<file path="src/rtl/mult_div_unit.sv">
// Iterative MIPS multiply/divide unit: WIDTH-cycle shift-add multiply and
// restoring divide on operand magnitudes, with architectural HI/LO registers.
module mult_div_unit #(
  parameter int WIDTH = 32
) (
  input  logic             clock,
  input  logic             reset,
  input  logic             start,
  input  logic [2:0]       op,
  input  logic [WIDTH-1:0] opA,
  input  logic [WIDTH-1:0] opB,
  output logic             busy,
  output logic             done,
  output logic [WIDTH-1:0] hi,
  output logic [WIDTH-1:0] lo
);

  localparam int CW = (WIDTH > 1) ? $clog2(WIDTH) : 1;

  localparam logic [1:0] S_IDLE = 2'd0;
  localparam logic [1:0] S_RUN  = 2'd1;
  localparam logic [1:0] S_FIX  = 2'd2;

  localparam logic [2:0] OP_MTHI = 3'b100;
  localparam logic [2:0] OP_MTLO = 3'b101;

  localparam logic [CW-1:0] LAST_ITER = CW'(WIDTH - 1);

  // Control and architectural state
  logic [1:0]       state_q, state_d;
  logic [CW-1:0]    count_q, count_d;
  logic [WIDTH-1:0] hi_q, hi_d;
  logic [WIDTH-1:0] lo_q, lo_d;
  logic             done_q, done_d;

  // Iteration datapath
  logic [2*WIDTH-1:0] acc_q, acc_d;
  logic [WIDTH:0]     rem_q, rem_d;
  logic [WIDTH-1:0]   b_q, b_d;
  logic [WIDTH-1:0]   a_raw_q, a_raw_d;
  logic               is_div_q, is_div_d;
  logic               neg_res_q, neg_res_d;
  logic               neg_rem_q, neg_rem_d;
  logic               dbz_q, dbz_d;

  // Request decode: op[2]=0 selects MULT/MULTU/DIV/DIVU, op[1] divide, op[0] unsigned
  logic             op_md, op_signed, op_div;
  logic             sign_a, sign_b;
  logic [WIDTH-1:0] mag_a, mag_b;
  logic             accept_md;

  assign op_md     = ~op[2];
  assign op_signed = ~op[0];
  assign op_div    = op[1];
  assign sign_a    = op_signed & opA[WIDTH-1];
  assign sign_b    = op_signed & opB[WIDTH-1];
  assign mag_a     = sign_a ? (~opA + 1'b1) : opA;
  assign mag_b     = sign_b ? (~opB + 1'b1) : opB;
  assign accept_md = (state_q == S_IDLE) && start && op_md;

  // Multiply step: add multiplicand into the upper half when the LSB is set, then shift right
  logic [WIDTH-1:0]   mul_addend;
  logic [WIDTH:0]     mul_sum;
  logic [2*WIDTH-1:0] mul_next;

  assign mul_addend = acc_q[0] ? b_q : '0;
  assign mul_sum    = {1'b0, acc_q[2*WIDTH-1:WIDTH]} + {1'b0, mul_addend};
  assign mul_next   = {mul_sum, acc_q[WIDTH-1:1]};

  // Divide step: dividend bits leave the top of acc_q[WIDTH-1:0] as quotient bits enter the bottom
  logic [WIDTH:0]   rem_shift;
  logic [WIDTH+1:0] rem_diff;
  logic             q_bit;
  logic [WIDTH:0]   rem_next;
  logic [WIDTH-1:0] quo_next;

  assign rem_shift = {rem_q[WIDTH-1:0], acc_q[WIDTH-1]};
  assign rem_diff  = {1'b0, rem_shift} - {2'b00, b_q};
  assign q_bit     = ~rem_diff[WIDTH+1];
  assign rem_next  = q_bit ? rem_diff[WIDTH:0] : rem_shift;
  assign quo_next  = {acc_q[WIDTH-2:0], q_bit};

  // Sign correction applied in FIX
  logic [2*WIDTH-1:0] product;
  logic [WIDTH-1:0]   quotient;
  logic [WIDTH-1:0]   remainder;

  assign product   = neg_res_q ? (~acc_q + 1'b1) : acc_q;
  assign quotient  = neg_res_q ? (~acc_q[WIDTH-1:0] + 1'b1) : acc_q[WIDTH-1:0];
  assign remainder = neg_rem_q ? (~rem_q[WIDTH-1:0] + 1'b1) : rem_q[WIDTH-1:0];

  always_comb begin
    // NOTE: every output of this block is given a default first, so no path leaves it unassigned and no latch is inferred.
    state_d = state_q;
    count_d = count_q;
    hi_d    = hi_q;
    lo_d    = lo_q;
    done_d  = 1'b0;

    case (state_q)
      S_IDLE: begin
        if (start) begin
          if (op_md) begin
            state_d = S_RUN;
            count_d = '0;
          end else if (op == OP_MTHI) begin
            hi_d = opA;
          end else if (op == OP_MTLO) begin
            lo_d = opA;
          end
        end
      end
      S_RUN: begin
        if (count_q == LAST_ITER) begin
          state_d = S_FIX;
          count_d = '0;
        end else begin
          count_d = count_q + 1'b1;
        end
      end
      S_FIX: begin
        state_d = S_IDLE;
        done_d  = 1'b1;
        if (!is_div_q) begin
          {hi_d, lo_d} = product;
        end else if (dbz_q) begin
          hi_d = a_raw_q;
          lo_d = '1;
        end else begin
          hi_d = remainder;
          lo_d = quotient;
        end
      end
      default: state_d = S_IDLE;
    endcase
  end

  always_comb begin
    acc_d     = acc_q;
    rem_d     = rem_q;
    b_d       = b_q;
    a_raw_d   = a_raw_q;
    is_div_d  = is_div_q;
    neg_res_d = neg_res_q;
    neg_rem_d = neg_rem_q;
    dbz_d     = dbz_q;

    if (accept_md) begin
      acc_d     = {{WIDTH{1'b0}}, mag_a};
      rem_d     = '0;
      b_d       = mag_b;
      a_raw_d   = opA;
      is_div_d  = op_div;
      neg_res_d = sign_a ^ sign_b;
      neg_rem_d = sign_a;
      dbz_d     = op_div && (opB == '0);
    end else if (state_q == S_RUN) begin
      if (is_div_q) begin
        acc_d = {acc_q[2*WIDTH-1:WIDTH], quo_next};
        rem_d = rem_next;
      end else begin
        acc_d = mul_next;
      end
    end
  end

  // NOTE: sequential state uses non-blocking assignments so every flop samples pre-edge values.
  always_ff @(posedge clock or posedge reset) begin
    if (reset) begin
      state_q <= S_IDLE;
      count_q <= '0;
      hi_q    <= '0;
      lo_q    <= '0;
      done_q  <= 1'b0;
    end else begin
      state_q <= state_d;
      count_q <= count_d;
      hi_q    <= hi_d;
      lo_q    <= lo_d;
      done_q  <= done_d;
    end
  end

  // NOTE: datapath registers carry no reset; they are always loaded on acceptance before being read.
  always_ff @(posedge clock) begin
    acc_q     <= acc_d;
    rem_q     <= rem_d;
    b_q       <= b_d;
    a_raw_q   <= a_raw_d;
    is_div_q  <= is_div_d;
    neg_res_q <= neg_res_d;
    neg_rem_q <= neg_rem_d;
    dbz_q     <= dbz_d;
  end

  assign busy = (state_q != S_IDLE);
  assign done = done_q;
  assign hi   = hi_q;
  assign lo   = lo_q;

endmodule

</file>
<file path="config.mk">
export PLATFORM = asap7
export DESIGN_NAME = mult_div_unit
export DESIGN_NICKNAME = d
export VERILOG_FILES = /design/src/rtl/mult_div_unit.sv
export SDC_FILE = /design/constraint.sdc
export NUM_CORES = 1
export LEC_CHECK = 0
export BUFFER_PORTS_ARGS = -buffer_cell BUFx2_ASAP7_75t_R
export CORE_ASPECT_RATIO = 0.75
export CORE_MARGIN = 1
export CORE_UTILIZATION = 49
export CORNER = TC
export CTS_BUF_LIST = BUFx8_ASAP7_75t_R BUFx16f_ASAP7_75t_R
export DETAILED_ROUTE_END_ITERATION = 10
export PLACE_DENSITY = 0.68
export SYNTH_ARGS = -nofsm -noshare
export SYNTH_HDL_FRONTEND = slang
export SYNTH_SLANG_ARGS = --single-unit
</file>
<file path="constraint.sdc">
# times in ps, capacitances in fF
create_clock -name clock -period 1536 [get_ports clock]
set_input_delay 230.4 -clock clock [delete_from_list [all_inputs] [get_ports clock]]
set_output_delay 230.4 -clock clock [all_outputs]
set_load 1 [all_outputs]
</file>
==> metrics.md, run 1 <==
| Metric | Value |
|---|---|
| Final Hold Fails | 0 |
| Cells along the critical path | BUFx2, OR5x1, OR4x1, OR4x1, OR4x1, OR4x1, OR3x1, OR2x2, OR4x1, NAND2x1, XNOR2x1, OA21x2 |
| Pin count of the biggest net entering global routing | 115 |
| Core area | 595 um^2 |
| Initial drt markers | 506 |
| Yosys Warn Count | 1 |
| Max-slew headroom at the worst pin | 16.1% |
| IO Port Bufs | 135 |
| Pwr dens | 6360 nW/um^2 |
| Area grow syn2layout | 4.20% |
| Final Skew | 8.37 ps |
| Sink Count | 236 |
| Worst setup SP type | input port |
| Total wire length | 7280 um |
| Cts hold-fix bufs | 0 |
| Ant diodes | 0 |
| Full die area | 704 um^2 |
| Total of max-cap violations | 0 |
| Leakage | 241 nW |
| Die width | 30.3 um |
| Setup CP Type | input port to register |
| Cell count after synthesis | 2411 |
| # rows | 78 |
| Later-pin clock latency in the skew report | 88 ps |
| Register-to-Register Path Depth | 12 |
| Worst-path clk slew | 16 ps |
| Number of top-level pins | 136 |
| Nets | 2525 |
| WP buf/inv | 1 |
| Post-DP HPWL | 5480 um |
| FF+latch count, synth | 236 |
| Worst VDD drop | 1840 uV |
| CTS tree | built |
| Largest cells by area after synthesis | DFFHQNx1, XNOR2x2, DFFASRHQNx1, AO21x1, AND2x2 |
| Post-synth top area share | 16.2% |
| GP Congestion | 0.607 |
| CP Max Fanout | 9 |
| Slew Limit Fails | 0 |
| Crit-path max cell delay | 62 ps |
| Total GRT Usage | 12.0% |
| WHS Path Cells | 1 |
| Chip height | 23.2 um |
| Cell family with most CP delay | simple AND/OR/NAND/NOR gates |
| Setup TNS Final | 0 ps |
| Max frequency | 1.54 GHz |
| Final setup fails | 0 |
| WP data required | 1606 ps |
| DRT Pass-1 Iters | 4 |
| Clock Path Buffers | 3 |
| Synth Cell Area | 294 um^2 |
| Via Count | 22364 |
| CP most frequent cell | OR4x1 |
| Share of cells above drive strength 1 | 41.6% |
| First-pass GRT wire length | 10800 um |
| Setup repair bufs after CTS | 0 |
| Worst Max-Slew Pin Slew | 269 ps |
| Vias in the first global route | 19334 |
| Grt ovf | 0 |
| Cell depth of the worst setup path | 12 |
| Num CTS Buffers | 16 |
| Most frequent cell after synthesis | AO21x1 |
| Power, Total | 0.00195 W |
| Vias per std cell | 8.41 |
| Main synth FF type | DFFHQNx1 |
| Slowest cell on the critical path | OR4x1 |
| Hold Path Class | register to register |
| Outcome | finished, final reports clean |
| Async set-reset flop share out of synthesis | 30.5% |
| Initial core utilization | 49.5% |
| Final min period | 650 ps |
| Final period util | 42.3% |
| DRT antenna net count | 0 |
| Register area share after synthesis | 25.5% |
| RSZ-0062 raised after global routing | false |
| Root buffer cell | BUFx8 |
| WP data arrival | 720 ps |
| Drc violations | 0 |
| Wirelength per Cell | 2.74 um |
| Biggest area consumer among synthesized cells | DFFHQNx1 |
| Distinct cell type count after synthesis | 44 |
| PostCTS Resize Cnt | 0 |
| Synth top cells by count | AO21x1, XNOR2x2, BUFx2, AND2x2, INVx1 |
| H-Tree Level Count | 1 |
| Syn Area/Cell | 0.122 um^2 |
| Worst setup EP type | register |
[registers in the layout (all words and copies together), names as in the netlist]
name / flops
neg_rem_q: 1
rem_q: 32
state_q: 2
hi: 32
b_q: 32
a_raw_q: 32
done: 1
acc_q: 64
dbz_q: 1
is_div_q: 1
count_q: 5
lo: 32
neg_res_q: 1
[cells by family after synthesis]
| group | after synthesis | share of synthesized area, % |
|---|---|---|
| DFF | 236 | 25.5 |
| adders and majority gates | 44 | 2.01 |
| AOI/OAI and AO/OA | 735 | 27.1 |
| other | 1 | 0.0149 |
| and+or+nand+nor | 738 | 22.5 |
| xor gates and xnor gates | 278 | 15.2 |
| buffers and inverters | 379 | 7.63 |
[power breakdown]
group          internal, W  leakage, nW  switching (W)
clock            0.0000760         9.12      0.0000719
sequential        0.000346         49.5       0.000158
combinational     0.000746          183       0.000554
total              0.00117          241       0.000784
[area by class of cell]
| type | instances | area, um^2 |
|---|---|---|
| Fill cell | 3204 | 288 |
| Tap cell | 196 | 5.72 |
| Sequential cell | 236 | 75.2 |
| Clock inverter | 10 | 0.948 |
| Timing Repair Buffer | 153 | 11.8 |
| Inverter | 179 | 7.89 |
| Multi-Input combinational cell | 1795 | 197 |
| Clock buffer | 18 | 5.34 |
| Tie cell | 72 | 3.15 |
[worst paths after layout]
check / from / endpoint / slack [ps]
worst max-delay path: opB[3] / b_q[26]$_DFFE_PP_ / 886
worst max register to register: acc_q[0]$_DFFE_PP_ / acc_q[62]$_SDFFE_PP0P_ / 953
worst min register to register: a_raw_q[26]$_DFFE_PP_ / a_raw_q[26]$_DFFE_PP_ / 54
worst min-delay path: a_raw_q[26]$_DFFE_PP_ / a_raw_q[26]$_DFFE_PP_ / 54
min in group asynchronous: reset / hi[6]$_DFFE_PP0P_ / 175
max in group asynchronous: reset / count_q[4]$_DFFE_PP0P_ / 1219
[per-stage QoR]
stage	area [um^2]	util, %	std cells	hold slack, ps	worst slack (ps)
floorplan	298	-	2482	50.4	843
global placement	300	50.5	2630	52.5	797
detailed placement	300	50.5	2630	53.4	794
CTS	306	51.5	2658	53.3	887
global route	307	51.6	2659	54.0	873
finish	307	51.6	2659	54.2	886
[per-layer routing]
layer	wire length, um	track usage (%)	share of wire (%)	vias to the layer above
M6	4	0	0.055	0
M1	-	-	-	8262
M3	3290	22.6	45	1574
M5	156	1.62	2.1	10
M4	932	4.00	13	176
M7	0	0	0	-
M2	2900	30.3	40	12342
[cells in the final DEF, fill, tap and decap left out, drive strengths merged, types with 80 or more instances in the layout]
| master | instances |
|---|---|
| AND2 | 178 |
| OA211 | 89 |
| NAND2 | 119 |
| DFFHQN | 164 |
| XNOR2 | 219 |
| OA21 | 146 |
| AND3 | 80 |
| AO21 | 283 |
| BUF | 171 |
| NOR2 | 146 |
| INV | 188 |
Power figures use the tool's default switching activity.
==> run 2: changes to the inputs <==
- ABC_AREA: default -> 1
- clock period: 1536 -> 630 ps (I/O delays scaled with it)
==> metrics.md, run 2 <==
| Metric | Value |
|---|---|
| Chip height | 24.9 um |
| Routed wire length on M4 | 1300 um |
| Slowest cell on the critical path | OAI21x1 |
| Cells along the critical path | INVx1, OAI22x1, AOI21x1, AOI21x1, OAI21x1, AOI21x1, OAI21x1, BUFx6f, NAND2x1, XOR2x2, AOI21x1 |
| Total of max-cap violations | 0 |
| Cts hold-fix bufs | 0 |
| Initial drt markers | 561 |
| Post-synth top area share | 14.0% |
| Share of cells above drive strength 1 | 23.5% |
| Total wire length | 9500 um |
| GP Congestion | 0.617 |
| Max-slew headroom at the worst pin | 16.6% |
| Async set-reset flop share out of synthesis | 30.5% |
| Post-DP HPWL | 7540 um |
| Pwr dens | 14900 nW/um^2 |
| Final Hold Fails | 0 |
| Yosys Warn Count | 1 |
| DRT Pass-1 Iters | 4 |
| IO Port Bufs | 135 |
| Vias in the first global route | 23635 |
| Wirelength per Cell | 2.84 um |
| Crit-path max cell delay | 100 ps |
| Worst-path clk slew | 21 ps |
| Clock Path Buffers | 3 |
| Outcome | finished, final reports clean |
| DRT antenna net count | 0 |
| Layout filler cell count | 3667 |
| WP data required | 705 ps |
| Worst setup EP type | register |
| Most frequent cell after synthesis | INVx1 |
| Setup TNS Final | 0 ps |
| H-Tree Level Count | 1 |
| Cell count after synthesis | 3056 |
| Max frequency | 2.09 GHz |
| Sink Count | 236 |
| RSZ-0062 raised after global routing | false |
| Pin count of the biggest net entering global routing | 119 |
| Worst Max-Slew Pin Slew | 267 ps |
| Biggest register | acc_q |
| Slew Limit Fails | 0 |
| WP buf/inv | 2 |
| Nets | 3201 |
| Synth Cell Area | 342 um^2 |
| Final Skew | 11.9 ps |
| Setup repair bufs after CTS | 0 |
| Most frequent cells in the layout | INVx1, NOR2x1, AO21x1 |
| Drc violations | 0 |
| Number of flip-flops in the largest register | 64 |
| Area of the multi-input gates | 233 um^2 |
| # rows | 84 |
| Area grow syn2layout | 3.98% |
| Worst setup SP type | register |
| Cell family with most CP delay | compound AO/OA/AOI/OAI gates |
| Register area share after synthesis | 21.9% |
| Hold Path Class | input port to register |
| First-pass GRT wire length | 14000 um |
| Ant diodes | 0 |
| Grt ovf | 0 |
| FF+latch count, synth | 236 |
| Core area | 691 um^2 |
| Final period util | 75.8% |
| Later-pin clock latency in the skew report | 91 ps |
| Via Count | 26908 |
| Syn Area/Cell | 0.112 um^2 |
| Register area | 75.1 um^2 |
| Synth top cells by count | INVx1, NOR2x1, AO21x1, NAND2x1, AOI21x1 |
| CTS tree | built |
| Total GRT Usage | 13.8% |
| Final min period | 478 ps |
| Num CTS Buffers | 16 |
| Biggest area consumer among synthesized cells | DFFHQNx1 |
| Wire length on M2 | 3690 um |
| Distinct cell type count after synthesis | 46 |
| CP most frequent cell | AOI21x1 |
| Setup CP Type | register to register |
| Leakage | 272 nW |
| DP Area | 349 um^2 |
| M3 WL | 4280 um |
| Power, Total | 0.00529 W |
| Main synth FF type | DFFHQNx1 |
| CP Max Fanout | 21 |
| Design Area, Final | 356 um^2 |
| Die width | 32.5 um |
| Initial core utilization | 49.6% |
| Vias per std cell | 8.03 |
| Most common cell after layout, fill and taps aside | INVx1 |
| Core Util, Final | 51.5% |
| Full die area | 810 um^2 |
| PostCTS Resize Cnt | 0 |
| WP data arrival | 552 ps |
| Number of top-level pins | 136 |
| Worst VDD drop | 4470 uV |
| Largest cells by area after synthesis | DFFHQNx1, AOI21x1, NOR2x1, DFFASRHQNx1, AO21x1 |
| Root buffer cell | BUFx8 |
| Final setup fails | 0 |
-- run 2: changes by cell type after synthesis, moves of 59 or more --
cell | previous run | this run
NOR2x1 | 146 | 318
NAND2x1 | 119 | 293
OR2x2 | 66 | 7
AOI21x1 | 51 | 252
XNOR2x2 | 217 | 30
OAI21x1 | 33 | 192
OA211x2 | 89 | 14
XOR2x2 | 59 | 122
INVx1 | 177 | 420
-- run 2: per-layer routing --
| layer | up-vias | share of wire [%] | track usage [%] |
|---|---|---|---|
| M5 | 4 | 2.4 | 1.95 |
| M7 | - | 0 | 0 |
| M2 | 14659 | 39 | 34.4 |
| M3 | 2043 | 45 | 26.2 |
| M4 | 194 | 14 | 4.40 |
| M1 | 10008 | - | - |
| M6 | 0 | 0.084 | 0.122 |
-- run 2: layout make-up --
cell class	instances	share of cell area (%)
sequential	236	21.1
clock buffer	19	1.51
tie	72	0.885
multi-input combinational	2202	65.3
timing repair buffer	170	3.82
clock inverter	9	0.274
tap	211	1.73
inverter	431	5.36
-- run 2: cells by family (layout without fill, tap and decap cells) --
| kind of cell | Yosys count | in the layout | synth area share [%] |
|---|---|---|---|
| flops | 236 | 236 | 21.9 |
| simple gates | 1002 | 1002 | 27.5 |
| compound gates | 1025 | 1025 | 32.2 |
| other cells | 1 | 72 | 0.0128 |
| fa+ha+maj | 9 | 9 | 0.387 |
| xor+xnor | 166 | 166 | 7.83 |
| buf+inv | 617 | 629 | 10.1 |
-- run 2: final timing paths --
check | from | to | slack [ps] | cells past startpoint
min in group asynchronous | reset | count_q[2]$_DFFE_PP0P_ | 47 | 2
worst max-delay path | rem_q[0]$_SDFFE_PP0P_ | rem_q[0]$_SDFFE_PP0P_ | 152 | 11
worst min register to register | a_raw_q[29]$_DFFE_PP_ | a_raw_q[29]$_DFFE_PP_ | 52 | 1
max in group asynchronous | reset | hi[9]$_DFFE_PP0P_ | 454 | 3
worst min-delay path | opA[17] | a_raw_q[17]$_DFFE_PP_ | 33 | 2
worst max register to register | rem_q[0]$_SDFFE_PP0P_ | rem_q[0]$_SDFFE_PP0P_ | 152 | 11
-- run 2: where the power goes --
group / internal, W / switching (W) / leakage, nW
Combinational: 0.00160 / 0.00208 / 211
Clock: 0.000186 / 0.000179 / 9.19
Sequential: 0.000869 / 0.000373 / 51.1
Total: 0.00266 / 0.00263 / 272
-- run 2: metrics by stage --
step	setup WS, ps	std cells	hold slack, ps
final	152	3350	32.5
after global routing	140	3350	26.8
after detailed placement	158	3321	51.5
after global placement	159	3321	51.2
after floorplan	245	3127	49.4
after CTS	160	3349	29.4
-- run 2: worst register-to-register path: stages (launching register included) --
cell and delay [ps]:
DFFHQNx1 84, INVx1 44, OAI22x1 20, AOI21x1 17
AOI21x1 17, OAI21x1 26, AOI21x1 33, OAI21x1 102
BUFx6f 59, NAND2x1 24, XOR2x2 29, AOI21x1 11
==> run 3: changes to the inputs <==
- PLACE_DENSITY: 0.68 -> 0.71
- clock period: 630 -> 390 ps (I/O delays scaled with it)
==> metrics.md, run 3 (synthesis gave the netlist of run 2 again) <==
| Metric | Value |
|---|---|
| Outcome | finished, violations left |
| Failing checks | negative setup slack |
| Switching fraction of total power | 48.9% |
| Ant diodes | 0 |
| P_int | 0.00450 W |
| IO Port Bufs | 135 |
| CP Max Fanout | 95 |
| Dpl ws | -8.42 ps |
| Final setup margin | -14.0 ps |
| Hold Path Class | input port to register |
| Max frequency | 2.48 GHz |
| Via Count | 27891 |
| Grt ovf | 0 |
| Chip height | 24.9 um |
| Most common cell after layout, fill and taps aside | INVx1 |
| Later-pin clock latency in the skew report | 93 ps |
| Clock Path Buffers | 3 |
| Setup CP Type | register to register |
| Worst setup EP type | register |
| Number of flip-flops in the largest register | 64 |
| Max-slew headroom at the worst pin | 2.38% |
| Clk pwr share | 6.7% |
| Cells along the critical path | INVx1, NOR2x1, BUFx10, OA21x2, AOI22x1 |
| Area of the multi-input gates | 233 um^2 |
| Logic gate share of total power | 72.3% |
| Hold Startpoint | opA[14] |
| Slew Limit Fails | 0 |
| Final setup fails | 26 |
| Pwr dens | 23900 nW/um^2 |
| Biggest register | acc_q |
| Pin count of the biggest net entering global routing | 96 |
| Core area | 691 um^2 |
| Most frequent cells in the layout | INVx1, NOR2x1, AO21x1 |
| Vias per std cell | 8.00 |
| Vias in the first global route | 24586 |
| Worst VDD drop | 7750 uV |
| Core Util, Final | 53.4% |
| GP Congestion | 0.637 |
| Cell family with most CP delay | buffers and inverters |
| Total of max-cap violations | 0 |
| Initial core utilization | 49.6% |
| Crit path launch | state_q[0]$_DFFE_PP0P_ |
| WP buf/inv | 2 |
| Post-DP HPWL | 7740 um |
| Worst-path clk slew | 19 ps |
| Total GRT Usage | 14.0% |
| Die width | 32.5 um |
| Number of top-level pins | 136 |
| Drc violations | 0 |
| Layout filler cell count | 3611 |
| Worst Max-Slew Pin Slew | 312 ps |
| Final min period | 404 ps |
| Final Hold Fails | 0 |
| DRT antenna net count | 0 |
| RSZ-0062 raised after global routing | true |
| Crit-path max cell delay | 79 ps |
| Sw Pwr | 0.00430 W |
| Setup slack, reg-to-reg | -14 ps |
| Final Skew | 11.4 ps |
| Initial drt markers | 565 |
| Leakage | 290 nW |
| First-pass GRT wire length | 14200 um |
| WP data required | 459 ps |
| H-Tree Level Count | 1 |
| Num CTS Buffers | 16 |
| Area grow syn2layout | 7.74% |
| CTS tree | built |
| # rows | 84 |
| WP data arrival | 473 ps |
| RR Startpoint | state_q[0]$_DFFE_PP0P_ |
| Sink Count | 236 |
| Seq pwr share | 20.9% |
| Slowest cell on the critical path | DFFASRHQNx1 |
| Nets | 3337 |
| Full die area | 810 um^2 |
| Total wire length | 9650 um |
| Worst setup SP type | register |
| DRT Pass-1 Iters | 6 |
| Wirelength per Cell | 2.77 um |
| Root buffer cell | BUFx8 |
| Register area | 75.2 um^2 |
| Share of cells above drive strength 1 | 27.2% |
| Final period util | 104% |
## run 3: power by group through the flow
stage / combinational (W) / sequential (W) / clock [W]
2_1_floorplan: 0.00555 / 0.00169 / 0
3_3_place_gp: 0.00621 / 0.00185 / 0
3_5_place_dp: 0.00627 / 0.00185 / 0
4_1_cts: 0.00629 / 0.00183 / 0.000593
5_1_grt: 0.00661 / 0.00186 / 0.000613
6_report: 0.00637 / 0.00184 / 0.000591
## run 3: final cells by class
class,count,share of cell area [%]
Clock inverter,9,0.261
Multi-Input combinational cell,2202,63.1
Tie cell,72,0.854
Inverter,431,5.19
Clock buffer,19,1.45
Timing Repair Buffer,306,7.07
Sequential cell,236,20.4
Tap cell,211,1.67
## run 3: path summary, 6_finish.rpt
path	to	cells past startpoint
min	a_raw_q[14]$_DFFE_PP_	2
min reg2reg	a_raw_q[29]$_DFFE_PP_	1
max	lo[28]$_DFFE_PP0P_	5
max in group asynchronous	hi[15]$_DFFE_PP0P_	4
max reg2reg	lo[28]$_DFFE_PP0P_	5
min in group asynchronous	hi[19]$_DFFE_PP0P_	4
## run 3: per-stage QoR
stage | instances | power, W | setup TNS (ps) | hold slack (ps) | instance area [um^2]
after floorplan | 3127 | 0.00723 | 0 | 49.4 | 346
after global placement | 3443 | 0.00806 | -15.0 | 51.6 | 361
after detailed placement | 3443 | 0.00812 | -15.8 | 52.0 | 361
after CTS | 3481 | 0.00871 | 0 | 0.791 | 368
after global routing | 3486 | 0.00909 | -7.33 | 3.60 | 369
final | 3486 | 0.00880 | -161 | 4.58 | 369
## run 3: routing by layer
layer,up-vias,wire [um],GRT usage (%)
M1,10277,-,-
M2,15235,3500,34.2
M3,2178,4490,27.7
M4,197,1440,3.90
M5,4,215,1.89
M6,0,2,0.0153
M7,-,0,0
## run 3: timing repair
action / in CTS / in global routing
gates resized for setup: 0 / 18
endpoints found under the setup margin: 0 / 23
setup buffers: 0 / 4
endpoints found under the hold margin: 37 / 1
hold buffers: 10 / 1
